`src/rtl/mag_arbiter.sv`:
```
// Round-robin arbiter that feeds atomic real/imag beat pairs from NCH receive channels
// into one shared magnitude-squared unit and tags each result with its source channel.
module mag_arbiter #(
    parameter int DW      = 16,
    parameter int NCH     = 4,
    parameter int TIMEOUT = 64,
    parameter int MAG_LAT = 2,
    localparam int CW     = (NCH > 1) ? $clog2(NCH) : 1
) (
    input  logic              clk,
    input  logic              rst,
    input  logic [NCH*DW-1:0] ch_data_i,
    input  logic [NCH-1:0]    ch_valid_i,
    input  logic [NCH-1:0]    ch_last_i,
    output logic [NCH-1:0]    ch_ready_o,
    output logic [DW-1:0]     data_o,
    output logic              valid_o,
    output logic              last_o,
    output logic [CW-1:0]     mag_chan_o,
    output logic              mag_chan_valid_o,
    output logic              err_o,
    output logic [15:0]       err_cnt_o
);

    localparam int TW = $clog2(TIMEOUT + 1);

    typedef enum logic [1:0] {
        S_IDLE = 2'd0,
        S_REAL = 2'd1,
        S_IMAG = 2'd2
    } state_t;

    state_t          state_q, state_d;
    logic [CW-1:0]   grant_q, grant_d;
    logic [CW-1:0]   last_grant_q, last_grant_d;
    logic [TW-1:0]   tmo_q, tmo_d;
    logic [DW-1:0]   data_q;
    logic            valid_q, last_q, err_q;
    logic [15:0]     err_cnt_q;
    logic [MAG_LAT-1:0] dl_v_q;
    logic [CW-1:0]   dl_c_q [MAG_LAT];

    logic            sel_valid_s, sel_last_s, accept_s, fwd_s, err_s;
    logic [DW-1:0]   sel_data_s;

    // First requesting channel strictly after the previous winner, wrapping around.
    function automatic logic [CW-1:0] rr_pick(input logic [NCH-1:0] req, input logic [CW-1:0] prev);
        logic [CW-1:0] pick;
        logic          found;
        int            idx;
        pick  = prev;
        found = 1'b0;
        for (int k = 1; k <= NCH; k++) begin
            idx = (int'(prev) + k) % NCH;
            if (!found && req[idx]) begin
                pick  = CW'(idx);
                found = 1'b1;
            end
        end
        return pick;
    endfunction

    assign sel_valid_s = ch_valid_i[grant_q];
    assign sel_last_s  = ch_last_i[grant_q];
    assign sel_data_s  = ch_data_i[int'(grant_q)*DW +: DW];
    assign accept_s    = (state_q != S_IDLE) && sel_valid_s;

    // State register plus datapath, error counter and result-tag delay line.
    always_ff @(posedge clk) begin
        if (!rst) begin
            state_q      <= S_IDLE;
            grant_q      <= '0;
            last_grant_q <= CW'(NCH - 1);
            tmo_q        <= '0;
            data_q       <= '0;
            valid_q      <= 1'b0;
            last_q       <= 1'b0;
            err_q        <= 1'b0;
            err_cnt_q    <= 16'h0000;
            dl_v_q       <= '0;
            for (int i = 0; i < MAG_LAT; i++) begin
                dl_c_q[i] <= '0;
            end
        end else begin
            state_q      <= state_d;
            grant_q      <= grant_d;
            last_grant_q <= last_grant_d;
            tmo_q        <= tmo_d;
            data_q       <= fwd_s ? sel_data_s : '0;
            valid_q      <= fwd_s;
            last_q       <= fwd_s && (state_q == S_IMAG);
            err_q        <= err_s;
            err_cnt_q    <= (err_s && (err_cnt_q != 16'hFFFF)) ? err_cnt_q + 16'd1 : err_cnt_q;
            // last_grant_q already names the pair whose imag beat is on last_o.
            dl_v_q[0]    <= last_q;
            dl_c_q[0]    <= last_grant_q;
            for (int i = 1; i < MAG_LAT; i++) begin
                dl_v_q[i] <= dl_v_q[i-1];
                dl_c_q[i] <= dl_c_q[i-1];
            end
        end
    end

    // Next-state logic: grant selection, beat acceptance, protocol errors and timeout.
    always_comb begin
        state_d      = state_q;
        grant_d      = grant_q;
        last_grant_d = last_grant_q;
        tmo_d        = tmo_q;
        fwd_s        = 1'b0;
        err_s        = 1'b0;
        case (state_q)
            S_IDLE: begin
                if (|ch_valid_i) begin
                    grant_d = rr_pick(ch_valid_i, last_grant_q);
                    state_d = S_REAL;
                end else begin
                    state_d = S_IDLE;
                end
            end
            S_REAL: begin
                if (accept_s && !sel_last_s) begin
                    fwd_s   = 1'b1;
                    tmo_d   = '0;
                    state_d = S_IMAG;
                end else if (accept_s) begin
                    err_s   = 1'b1;
                end else begin
                    state_d = S_REAL;
                end
            end
            S_IMAG: begin
                if (accept_s && sel_last_s) begin
                    fwd_s        = 1'b1;
                    last_grant_d = grant_q;
                    tmo_d        = '0;
                    state_d      = S_IDLE;
                end else begin
                    // A stray real beat and an expiring timeout in one cycle give one pulse.
                    err_s = accept_s;
                    if (tmo_q == TW'(TIMEOUT - 1)) begin
                        err_s        = 1'b1;
                        last_grant_d = grant_q;
                        tmo_d        = '0;
                        state_d      = S_IDLE;
                    end else begin
                        tmo_d = tmo_q + TW'(1);
                    end
                end
            end
            default: begin
                state_d = S_IDLE;
                tmo_d   = '0;
            end
        endcase
    end

    // Output decode: only the granted channel sees ready while a pair is open.
    always_comb begin
        ch_ready_o = '0;
        if ((state_q == S_REAL) || (state_q == S_IMAG)) begin
            ch_ready_o[grant_q] = 1'b1;
        end else begin
            ch_ready_o = '0;
        end
    end

    assign data_o           = data_q;
    assign valid_o          = valid_q;
    assign last_o           = last_q;
    assign err_o            = err_q;
    assign err_cnt_o        = err_cnt_q;
    assign mag_chan_o       = dl_c_q[MAG_LAT-1];
    assign mag_chan_valid_o = dl_v_q[MAG_LAT-1];

endmodule

```
`config.mk`:
```
export PLATFORM = ihp-sg13g2
export DESIGN_NAME = mag_arbiter
export DESIGN_NICKNAME = d
export VERILOG_FILES = /design/src/rtl/mag_arbiter.sv
export SDC_FILE = /design/constraint.sdc
export NUM_CORES = 1
export LEC_CHECK = 0
export BUFFER_PORTS_ARGS = -buffer_cell sg13g2_buf_4
export CAP_MARGIN = 20
export CORE_ASPECT_RATIO = 0.8
export CORE_UTILIZATION = 32
export DETAILED_ROUTE_END_ITERATION = 8
export PLACE_DENSITY = 0.51
export SYNTH_ARGS = -nofsm -noshare
export SYNTH_HDL_FRONTEND = slang
export SYNTH_SLANG_ARGS = --single-unit
```
`constraint.sdc`:
```
create_clock -name clk -period 1.8 [get_ports clk]
set_clock_uncertainty 0.1 [all_clocks]
set_input_delay 0.27 -clock clk [delete_from_list [all_inputs] [get_ports clk]]
set_output_delay 0.27 -clock clk [all_outputs]
set_load 0.02 [all_outputs]
```
==> results of run 1 <==
## registers in the layout (all words and copies together), names as in the netlist
name,count
data_o,16
dl_c_q,4
dl_v_q,2
err_cnt_o,16
err_o,1
grant_q,2
last_grant_q,2
last_o,1
state_q,2
tmo_q,7
valid_o,1
## cells by family after synthesis
family,synth area share (%)
multiplexers,15.5
AO/OA/AOI/OAI,9.34
XOR/XNOR,0.259
flip-flops,47.1
AND/OR/NAND/NOR,24.2
buffers and inverters,3.52
other,0.129
## metrics by stage
stage	hold slack [ns]	setup slack, ns	instances
global placement	0.151	0.141	481
detailed placement	0.155	0.0802	481
CTS	0.162	0.0778	492
floorplan	0.149	0.244	364
finish	0.161	0.108	494
global route	0.174	0.000834	494
## cells in the final DEF, fill, tap and decap left out, drive strengths merged, types with 10 or more instances in the layout
cell,Yosys,final
a21oi,17,17
dfrbpq,54,54
nor2,29,29
and2,42,42
mux2,10,10
tiehi,1,54
o21ai,17,17
nand3,11,11
buf,21,149
nor3,17,17
mux4,18,18
## final cells by class
| type | count | area share [%] |
|---|---|---|
| Multi-Input combinational cell | 228 | 34.9 |
| Sequential cell | 54 | 33.4 |
| Timing Repair Buffer | 140 | 23.4 |
| Tie cell | 54 | 4.95 |
| Clock buffer | 9 | 2.68 |
| Inverter | 7 | 0.482 |
| Clock inverter | 2 | 0.138 |
## power groups by stage
stage	Clock, mW	Combinational [mW]	Sequential [mW]
after global placement	0	0.398	1.69
after CTS	0.685	0.402	1.67
final	0.660	0.401	1.68
after global routing	0.727	0.438	1.68
after floorplan	0	0.221	1.69
after detailed placement	0	0.401	1.69
## worst paths after layout
kind / endpoint / from / slack, ns / cells past startpoint
worst min register to register: dl_c_q[0][3] / dl_c_q[0][1] / 0.16 / 1
worst max-delay path: err_cnt_o[1] / grant_q[0] / 0.11 / 5
worst min-delay path: dl_c_q[0][3] / dl_c_q[0][1] / 0.16 / 1
worst max register to register: err_cnt_o[1] / grant_q[0] / 0.11 / 5
## routing by layer
layer,vias to the layer above,global-route usage [%],share of wire [%]
Metal5,-,0,0
Metal1,1496,-,-
Metal3,19,10.1,42
Metal4,0,0,0.57
Metal2,1270,16.9,58
## critical path: stages, from the launching register on
cell and delay (ns):
dfrbpq_1 0.27, mux4_1 0.34, or4_1 0.28, a21o_1 0.18, a221oi_1 0.22, mux2_1 0.20
## repair_timing
action	CTS	global route
setup buffers	0	2
setup endpoints to repair	0	2
gates resized for setup	0	1
==> flow_summary.yaml, run 1 <==
timing:
  fin_crit_ns: 1.69
  drv_fanout: 0
  post-route-period-util_pct: 94.0
  relSlewSlack_pct: 84.2
  worstMarginPinSlew_ns: 0.395
  finalHoldViolations: 0
  rsz0062_at_grt: "no"
  finalSetupTns_ns: 0
  finalSetupViolations: 0
  maxSlewViolCount: 0
  timing.fmax_mhz: 591
synth:
  ys_ff_latch: 54
  synth_top_cell_by_area: "dfrbpq_1"
  yosysSeqAreaShare_pct: 47.1
  avgSynthCellArea_um2: 18.0
  synth_cell_types: 27
  synthTopCellsByCount: "54 x dfrbpq_1, 42 x and2_1, 29 x nor2_1"
  synth.top_cells.by_area: "dfrbpq_1 47%, mux4_1 12%, and2_1 6.8%"
  syn_area_mm2: 0.00561
  syn_inst: 311
  synth_ff_type: "dfrbpq_1"
  synth_most_common_cell: "dfrbpq_1"
  ys_warn_count: 1
  synth_top_area_share_pct: 47.1
floorplanning:
  core_area_mm2: 0.0167
  nWellTaps: 0
  ios: 116
  dieHeight_um: 153
  start_util_pct: 33.6
  die_area_mm2: 0.0281
  rows: 30
  die_x_um: 183
setup_path:
  crit_path_end_kind: "flip-flop"
  worst_setup_path_start_kind: "flip-flop"
  cp_max_fo: 5
  required_ns: 1.76
  worstSetupPathType: "flip-flop to flip-flop"
  arrival_ns: 1.66
power_and_ir_drop:
  pwr_density_cell_mw_per_mm2: 346
  p_switching_mw: 0.479
  switching_share_pct: 17.5
  p_leak_nw: 603
  ir_drop_mv: 4.97
  seqPwrFrac_pct: 61.2
  intPower_mw: 2.26
  pwr-share-comb_pct: 14.7
  power_frac_clock_pct: 24.1
  p_total_mw: 2.74
route:
  routed-wl-metal3_um: 5570
  vias: 2785
  drt-total-wl_um: 13300
  drt-metal2-wl_um: 7640
  metal4_length_um: 76
  wire_per_inst_um: 26.9
  ant_nets: 0
  drcViolationCount: 0
  dr.pass1.iters: 4
  drt-initial-drc-count: 163
  viasPerCell: 5.64
finish:
  fillers: 983
  diodes: 0
  seqCellArea_mm2: 0.00265
  drive_gt1_share_pct: 25.3
  fin_area_mm2: 0.00791
  fin_util_pct: 47.4
  synthToLayoutAreaGrowth_pct: 41.0
  multiInputGateArea_mm2: 0.00276
  nNetsFinal: 568
grt:
  grt_pass1_wl_um: 20600
  antenna_found_initial: 0
  track_usage_pct: 6.55
  overflow: 0
  grt_pass1_vias: 3000
  grt_max_degree: 9
placement:
  place_hpwl_um: 11000
  placed_cell_area_mm2: 0.00767
  portBuffers: 115
  gp_congestion: 0.490
run:
  maxCapViolations: 0
clocking:
  htree_levels: 3
  clkTransAtPathRegs_ns: 0.03
  clockBufferDepth: 2
  cts.sink_count: 54
  ctsRootBufferMaster: "buf_8"
  postCtsHoldBufs: 0
  cts_tree: "done"
  cts_buffers: 9
  clock_latency_ns: 0.18
worst_hold_path:
  hold_class: "flip-flop to flip-flop"
outcome:
  status: "completed"
(Power assumes the default switching activity.)
==> run 2, diff against run 1 <==
--- a/config.mk
+++ b/config.mk
@@ -5,12 +5,13 @@
 export SDC_FILE = /design/constraint.sdc
 export NUM_CORES = 1
 export LEC_CHECK = 0
+export ABC_AREA = 1
 export BUFFER_PORTS_ARGS = -buffer_cell sg13g2_buf_4
 export CAP_MARGIN = 20
 export CORE_ASPECT_RATIO = 0.8
 export CORE_UTILIZATION = 32
 export DETAILED_ROUTE_END_ITERATION = 8
-export PLACE_DENSITY = 0.51
+export PLACE_DENSITY = 0.52
 export SYNTH_ARGS = -nofsm -noshare
 export SYNTH_HDL_FRONTEND = slang
 export SYNTH_SLANG_ARGS = --single-unit
==> run 2 against run 1 <==
Compared with the run above: synthesized area shrank 7.6%; maximum frequency about the same; die area shrank 6.0%; core utilization grew 2.9 points; power rose by 2.8%; first-iteration DRC count fell by 5.5%; sequential power hardly changed.
==> flow_summary.yaml, run 2 <==
clocking:
  clkTransAtPathRegs_ns: 0.03
  ctsRootBufferMaster: "buf_8"
  cts_buffers: 9
  cts.sink_count: 54
  clockBufferDepth: 2
  htree_levels: 3
  clock_latency_ns: 0.18
  cts_tree: "done"
  postCtsHoldBufs: 0
setup_path:
  cp_max_fo: 6
  slowest_delay_ns: 0.21
  worst-path-buf-inv: 4
  cpMaxStageDelayCell: "dfrbpq_2"
  arrival_ns: 1.64
  reg2reg_from: "err_cnt_o[0]"
  worst_setup_path_start_kind: "flip-flop"
  crit_path_end_kind: "flip-flop"
  path_cells: "nand2_2 -> nor3_2 -> nand4_1 -> buf_2 -> nor3_2 -> nand4_1 -> buf_2 -> nor3_2 -> nand3_1 -> buf_2 -> buf_1 -> nand3_1 -> a21oi_1"
  crit_family: "simple AND/OR/NAND/NOR gates"
  r2r_setup_slack_ns: 0.11
  worstSetupPathDepth: 13
  regToRegEndpoint: "err_cnt_o[10]"
  required_ns: 1.75
  worst-r2r-cell-count: 13
  worstSetupPathType: "flip-flop to flip-flop"
  startpoint: "err_cnt_o[0]"
grt:
  antenna_found_initial: 0
  grt_pass1_vias: 2955
  overflow: 0
  grt_pass1_wl_um: 19800
  grt_max_degree: 9
  track_usage_pct: 6.76
timing:
  fin_crit_ns: 1.69
  rsz0062_at_grt: "yes"
  timing.fmax_mhz: 591
  maxSlewViolCount: 0
  drv_fanout: 0
  relSlewSlack_pct: 91.3
  worstMarginPinSlew_ns: 0.219
  fin_ws_ns: 0.109
  finalHoldViolations: 0
  finalSetupViolations: 0
  post-route-period-util_pct: 93.9
floorplanning:
  die_x_um: 177
  nWellTaps: 0
  start_util_pct: 33.4
  rows: 29
  core_area_mm2: 0.0155
  die_area_mm2: 0.0264
  ios: 116
  dieHeight_um: 149
synth:
  ys_ff_latch: 54
  synth_ff_type: "dfrbpq_1"
  synth_top_cell_by_area: "dfrbpq_1"
  synth_cell_types: 23
  syn_inst: 344
  syn_area_mm2: 0.00519
  synth_most_common_cell: "dfrbpq_1"
  synthTopCellsByCount: "54 x dfrbpq_1, 46 x a21oi_1, 44 x nand2_1"
  synth_top_area_share_pct: 51.0
  yosysSeqAreaShare_pct: 51.0
  synth.top_cells.by_area: "dfrbpq_1 51%, a21oi_1 8.0%, a22oi_1 7.7%"
  ys_warn_count: 1
  avgSynthCellArea_um2: 15.1
worst_hold_path:
  hold_class: "flip-flop to flip-flop"
  min_from: "dl_v_q[0]"
  whs_path_depth: 2
  whs_endpoint: "dl_v_q[1]"
placement:
  gp_congestion: 0.450
  place_hpwl_um: 10700
  dp.cells: 531
  portBuffers: 115
  dp_slack_ns: -0.0000107
finish:
  diodes: 0
  drive_gt1_share_pct: 28.0
  synthToLayoutAreaGrowth_pct: 50.3
  layout_common_cells: "116 x buf_4, 54 x tiehi, 49 x dfrbpq_1"
  mostFrequentLayoutCell: "buf_4"
  fin_cells: 561
  nNetsFinal: 631
route:
  dr.pass1.iters: 4
  viasPerCell: 5.11
  drt-initial-drc-count: 154
  ant_nets: 0
  drcViolationCount: 0
  drt-total-wl_um: 13000
  wire_per_inst_um: 23.2
  vias: 2865
power_and_ir_drop:
  pwr_density_cell_mw_per_mm2: 361
  p_leak_nw: 528
  ir_drop_mv: 10.8
outcome:
  status: "completed"
run:
  maxCapViolations: 0
## run 2: cell count changes after synthesis, sizes merged, moves of 18 or more
| cell | before | now |
|---|---|---|
| nand2 | 9 | 47 |
| a21oi | 17 | 47 |
| and2 | 42 | 0 |
| a22oi | 2 | 37 |
| mux4 | 18 | 0 |
| inv | 7 | 41 |
## run 2: repair_timing
action	in CTS	in global routing
pin swaps	0	9
endpoints found under the setup margin	3	16
gates resized for setup	0	15
setup buffers	1	14
## run 2: power breakdown
| part | switching, mW | internal [mW] |
|---|---|---|
| sequential | 0.0240 | 1.67 |
| combinational | 0.208 | 0.201 |
| clock | 0.310 | 0.397 |
## run 2: worst max path at each step
stage	slack (ns)	endpoint
6_report	0.11	err_cnt_o[10]
5_1_grt	-0.02	err_cnt_o[4]
4_1_cts	0.02	err_cnt_o[10]
3_5_place_dp	-0.00001	err_cnt_o[10]
3_3_place_gp	0.006	err_cnt_o[10]
2_1_floorplan	0.007	err_cnt_o[9]
## run 2: cell families (layout without fill, tap and decap cells)
| family | after synthesis | count (layout) | synth area share, % |
|---|---|---|---|
| buffers and inverters | 55 | 219 | 6.86 |
| and+or+nand+nor | 124 | 124 | 20.0 |
| xor gates and xnor gates | 13 | 13 | 3.64 |
| AOI/OAI and AO/OA | 97 | 97 | 18.3 |
| DFF | 54 | 54 | 51.0 |
| other | 1 | 54 | 0.140 |
## run 2: worst register-to-register path, delay by kind of cell, from the launching register on
| kind | cells | stage delay, ns |
|---|---|---|
| simple gates | 8 | 0.78 |
| buf+inv | 4 | 0.43 |
| compound gates | 1 | 0.07 |
| flops | 1 | 0.21 |
## run 2: stage by stage
| step | hold slack, ns | setup TNS [ns] | power [mW] | cell area, um^2 | utilization, % |
|---|---|---|---|---|---|
| after CTS | 0.152 | 0 | 2.82 | 7640 | 49.2 |
| after global placement | 0.145 | 0 | 2.11 | 7380 | 47.5 |
| after floorplan | 0.141 | 0 | 1.91 | 5580 | - |
| after detailed placement | 0.145 | -0.0000107 | 2.11 | 7380 | 47.5 |
| final | 0.155 | 0 | 2.81 | 7790 | 50.2 |
| after global routing | 0.165 | -0.111 | 2.93 | 7790 | 50.2 |
## run 2: metal layers
metal / up-vias / routed length, um / GRT usage [%]
Metal1: 1585 / - / -
Metal2: 1256 / 7930 / 18.4
Metal3: 24 / 4940 / 9.68
Metal4: 0 / 163 / 0
Metal5: - / 0 / 0
## run 2: area by class of cell
class / instances / area (um^2)
Inverter: 41 / 225
Tie cell: 54 / 392
Clock inverter: 2 / 10.9
Clock buffer: 13 / 241
Multi-Input combinational cell: 234 / 2200
Sequential cell: 54 / 2650
Timing Repair Buffer: 163 / 2070
Fill cell: 936 / 7730
==> run 3, diff against run 2 <==
--- a/config.mk
+++ b/config.mk
@@ -9,6 +9,7 @@
 export BUFFER_PORTS_ARGS = -buffer_cell sg13g2_buf_4
 export CAP_MARGIN = 20
 export CORE_ASPECT_RATIO = 0.8
+export CORE_MARGIN = 20
 export CORE_UTILIZATION = 32
 export DETAILED_ROUTE_END_ITERATION = 8
 export PLACE_DENSITY = 0.52
==> run 3 against run 2 <==
Compared with the run above: maximum frequency up 2.2%; highest routed layer unchanged; die area increased by 6.3%; critical path type unchanged; core utilization down 0.86 points; cell count decreased by 1.8%; clock-buffer cell count up 1; first-iteration DRC count decreased by 21%.
==> flow_summary.yaml, run 3 (synthesis results as in run 2) <==
outcome:
  status: "completed"
timing:
  maxSlewViolCount: 0
  finalSetupViolations: 0
  rsz0062_at_grt: "yes"
  relSlewSlack_pct: 92.0
  drv_fanout: 0
  worstMarginPinSlew_ns: 0.199
  finalHoldViolations: 0
  finalSetupTns_ns: 0
  timing.fmax_mhz: 604
  fin_crit_ns: 1.66
  post-route-period-util_pct: 91.9
grt:
  track_usage_pct: 6.52
  grt_pass1_vias: 2974
  grt_use_metal3_pct: 9.16
  grt_pass1_wl_um: 20700
  grt.busiest_layer: "Metal2"
  grt_max_degree: 9
  overflow: 0
  use_metal2_pct: 18.0
  antenna_found_initial: 0
  grt_use_metal4_pct: 0
route:
  dr.pass1.iters: 4
  vias: 2860
  drcViolationCount: 0
  drt-initial-drc-count: 121
  drt-total-wl_um: 13200
  ant_nets: 0
  viasPerCell: 5.19
  drt-metal2-wl_um: 7930
  routed-wl-metal3_um: 5020
  wire_per_inst_um: 23.9
  metal4_length_um: 220
setup_path:
  crit_family: "simple AND/OR/NAND/NOR gates"
  path_cells: "inv_1 -> nor2_2 -> a22oi_1 -> a22oi_1 -> buf_1 -> nand3_1 -> nand2_2 -> nand2_1 -> buf_2 -> nand3_1 -> nand2_1 -> nor2b_1"
  worst_setup_path_start_kind: "flip-flop"
  worstSetupPathType: "flip-flop to flip-flop"
  cpMaxStageDelayCell: "dfrbpq_1"
  required_ns: 1.75
  cp_max_fo: 6
  arrival_ns: 1.61
  crit_path_end_kind: "flip-flop"
  slowest_delay_ns: 0.25
  worst-path-buf-inv: 3
worst_hold_path:
  hold_class: "flip-flop to flip-flop"
placement:
  gp_congestion: 0.488
  place_hpwl_um: 11000
  placed_cell_area_mm2: 0.00733
  portBuffers: 115
power_and_ir_drop:
  pwr_density_cell_mw_per_mm2: 365
  p_total_mw: 2.81
  ir_drop_mv: 2.52
  p_leak_nw: 532
floorplanning:
  ios: 116
  rows: 29
  dieHeight_um: 154
  die_area_mm2: 0.0281
  start_util_pct: 33.3
  die_x_um: 182
  nWellTaps: 0
  core_area_mm2: 0.0156
clocking:
  htree_levels: 3
  clkTransAtPathRegs_ns: 0.03
  ctsRootBufferMaster: "buf_8"
  cts_tree: "done"
  cts.sink_count: 54
  postCtsHoldBufs: 0
  clock_latency_ns: 0.18
  clockBufferDepth: 2
  cts_buffers: 9
finish:
  layout_common_cells: "117 x buf_4, 54 x tiehi, 50 x dfrbpq_1"
  seqCellArea_mm2: 0.00265
  drive_gt1_share_pct: 26.9
  fillers: 966
  nNetsFinal: 620
  synthToLayoutAreaGrowth_pct: 48.3
  multiInputGateArea_mm2: 0.00218
  mostFrequentLayoutCell: "buf_4"
  fin_area_mm2: 0.00769
  diodes: 0
run:
  maxCapViolations: 0
run 3: changes by cell type in the layout (fill, tap and decap cells not counted), sizes merged:
cell  delta
buf     -10
run 3: worst paths after layout:
path,start,end,slack (ns),cells after the start
worst max-delay path,grant_q[0],err_cnt_o[0],0.14,12
worst min-delay path,dl_v_q[0],dl_v_q[1],0.15,2
worst max register to register,grant_q[0],err_cnt_o[0],0.14,12
worst min register to register,dl_v_q[0],dl_v_q[1],0.15,2
run 3: stage by stage:
step / cells / util, % / hold WS [ns] / worst slack, ns
2_1_floorplan: 397 / - / 0.141 / 0.00679
3_3_place_gp: 527 / 47.1 / 0.144 / 0.0642
3_5_place_dp: 527 / 47.1 / 0.145 / 0.0411
4_1_cts: 543 / 48.7 / 0.154 / 0.0272
5_1_grt: 551 / 49.4 / 0.170 / -0.00951
6_report: 551 / 49.4 / 0.153 / 0.145
run 3: layout make-up:
class,instances,share of cell area [%]
clock buffer,14,3.23
inverter,41,2.93
tie,54,5.10
multi-input combinational,234,28.4
clock inverter,2,0.142
timing repair buffer,152,25.7
sequential,54,34.5
run 3: power by group:
group          switching [mW]  internal (mW)
logic                   0.203          0.195
registers              0.0242           1.67
clock network           0.309          0.403
total                   0.537           2.27
run 3: layer usage:
layer	vias to the layer above	share of wire, %
Metal2	1260	60
Metal4	0	1.7
Metal5	-	0
Metal3	30	38
Metal1	1570	-
run 3: worst min-delay path, stage by stage (launching register included):
cell	delay (ns)
dfrbpq_1	0.17
nand2_1	0.03
inv_1	0.02
run 3: what timing repair did:
action / 4_1_cts / 5_1_grt
gates resized for setup: 0 / 10
endpoints found under the setup margin: 0 / 31
setup buffers: 0 / 8
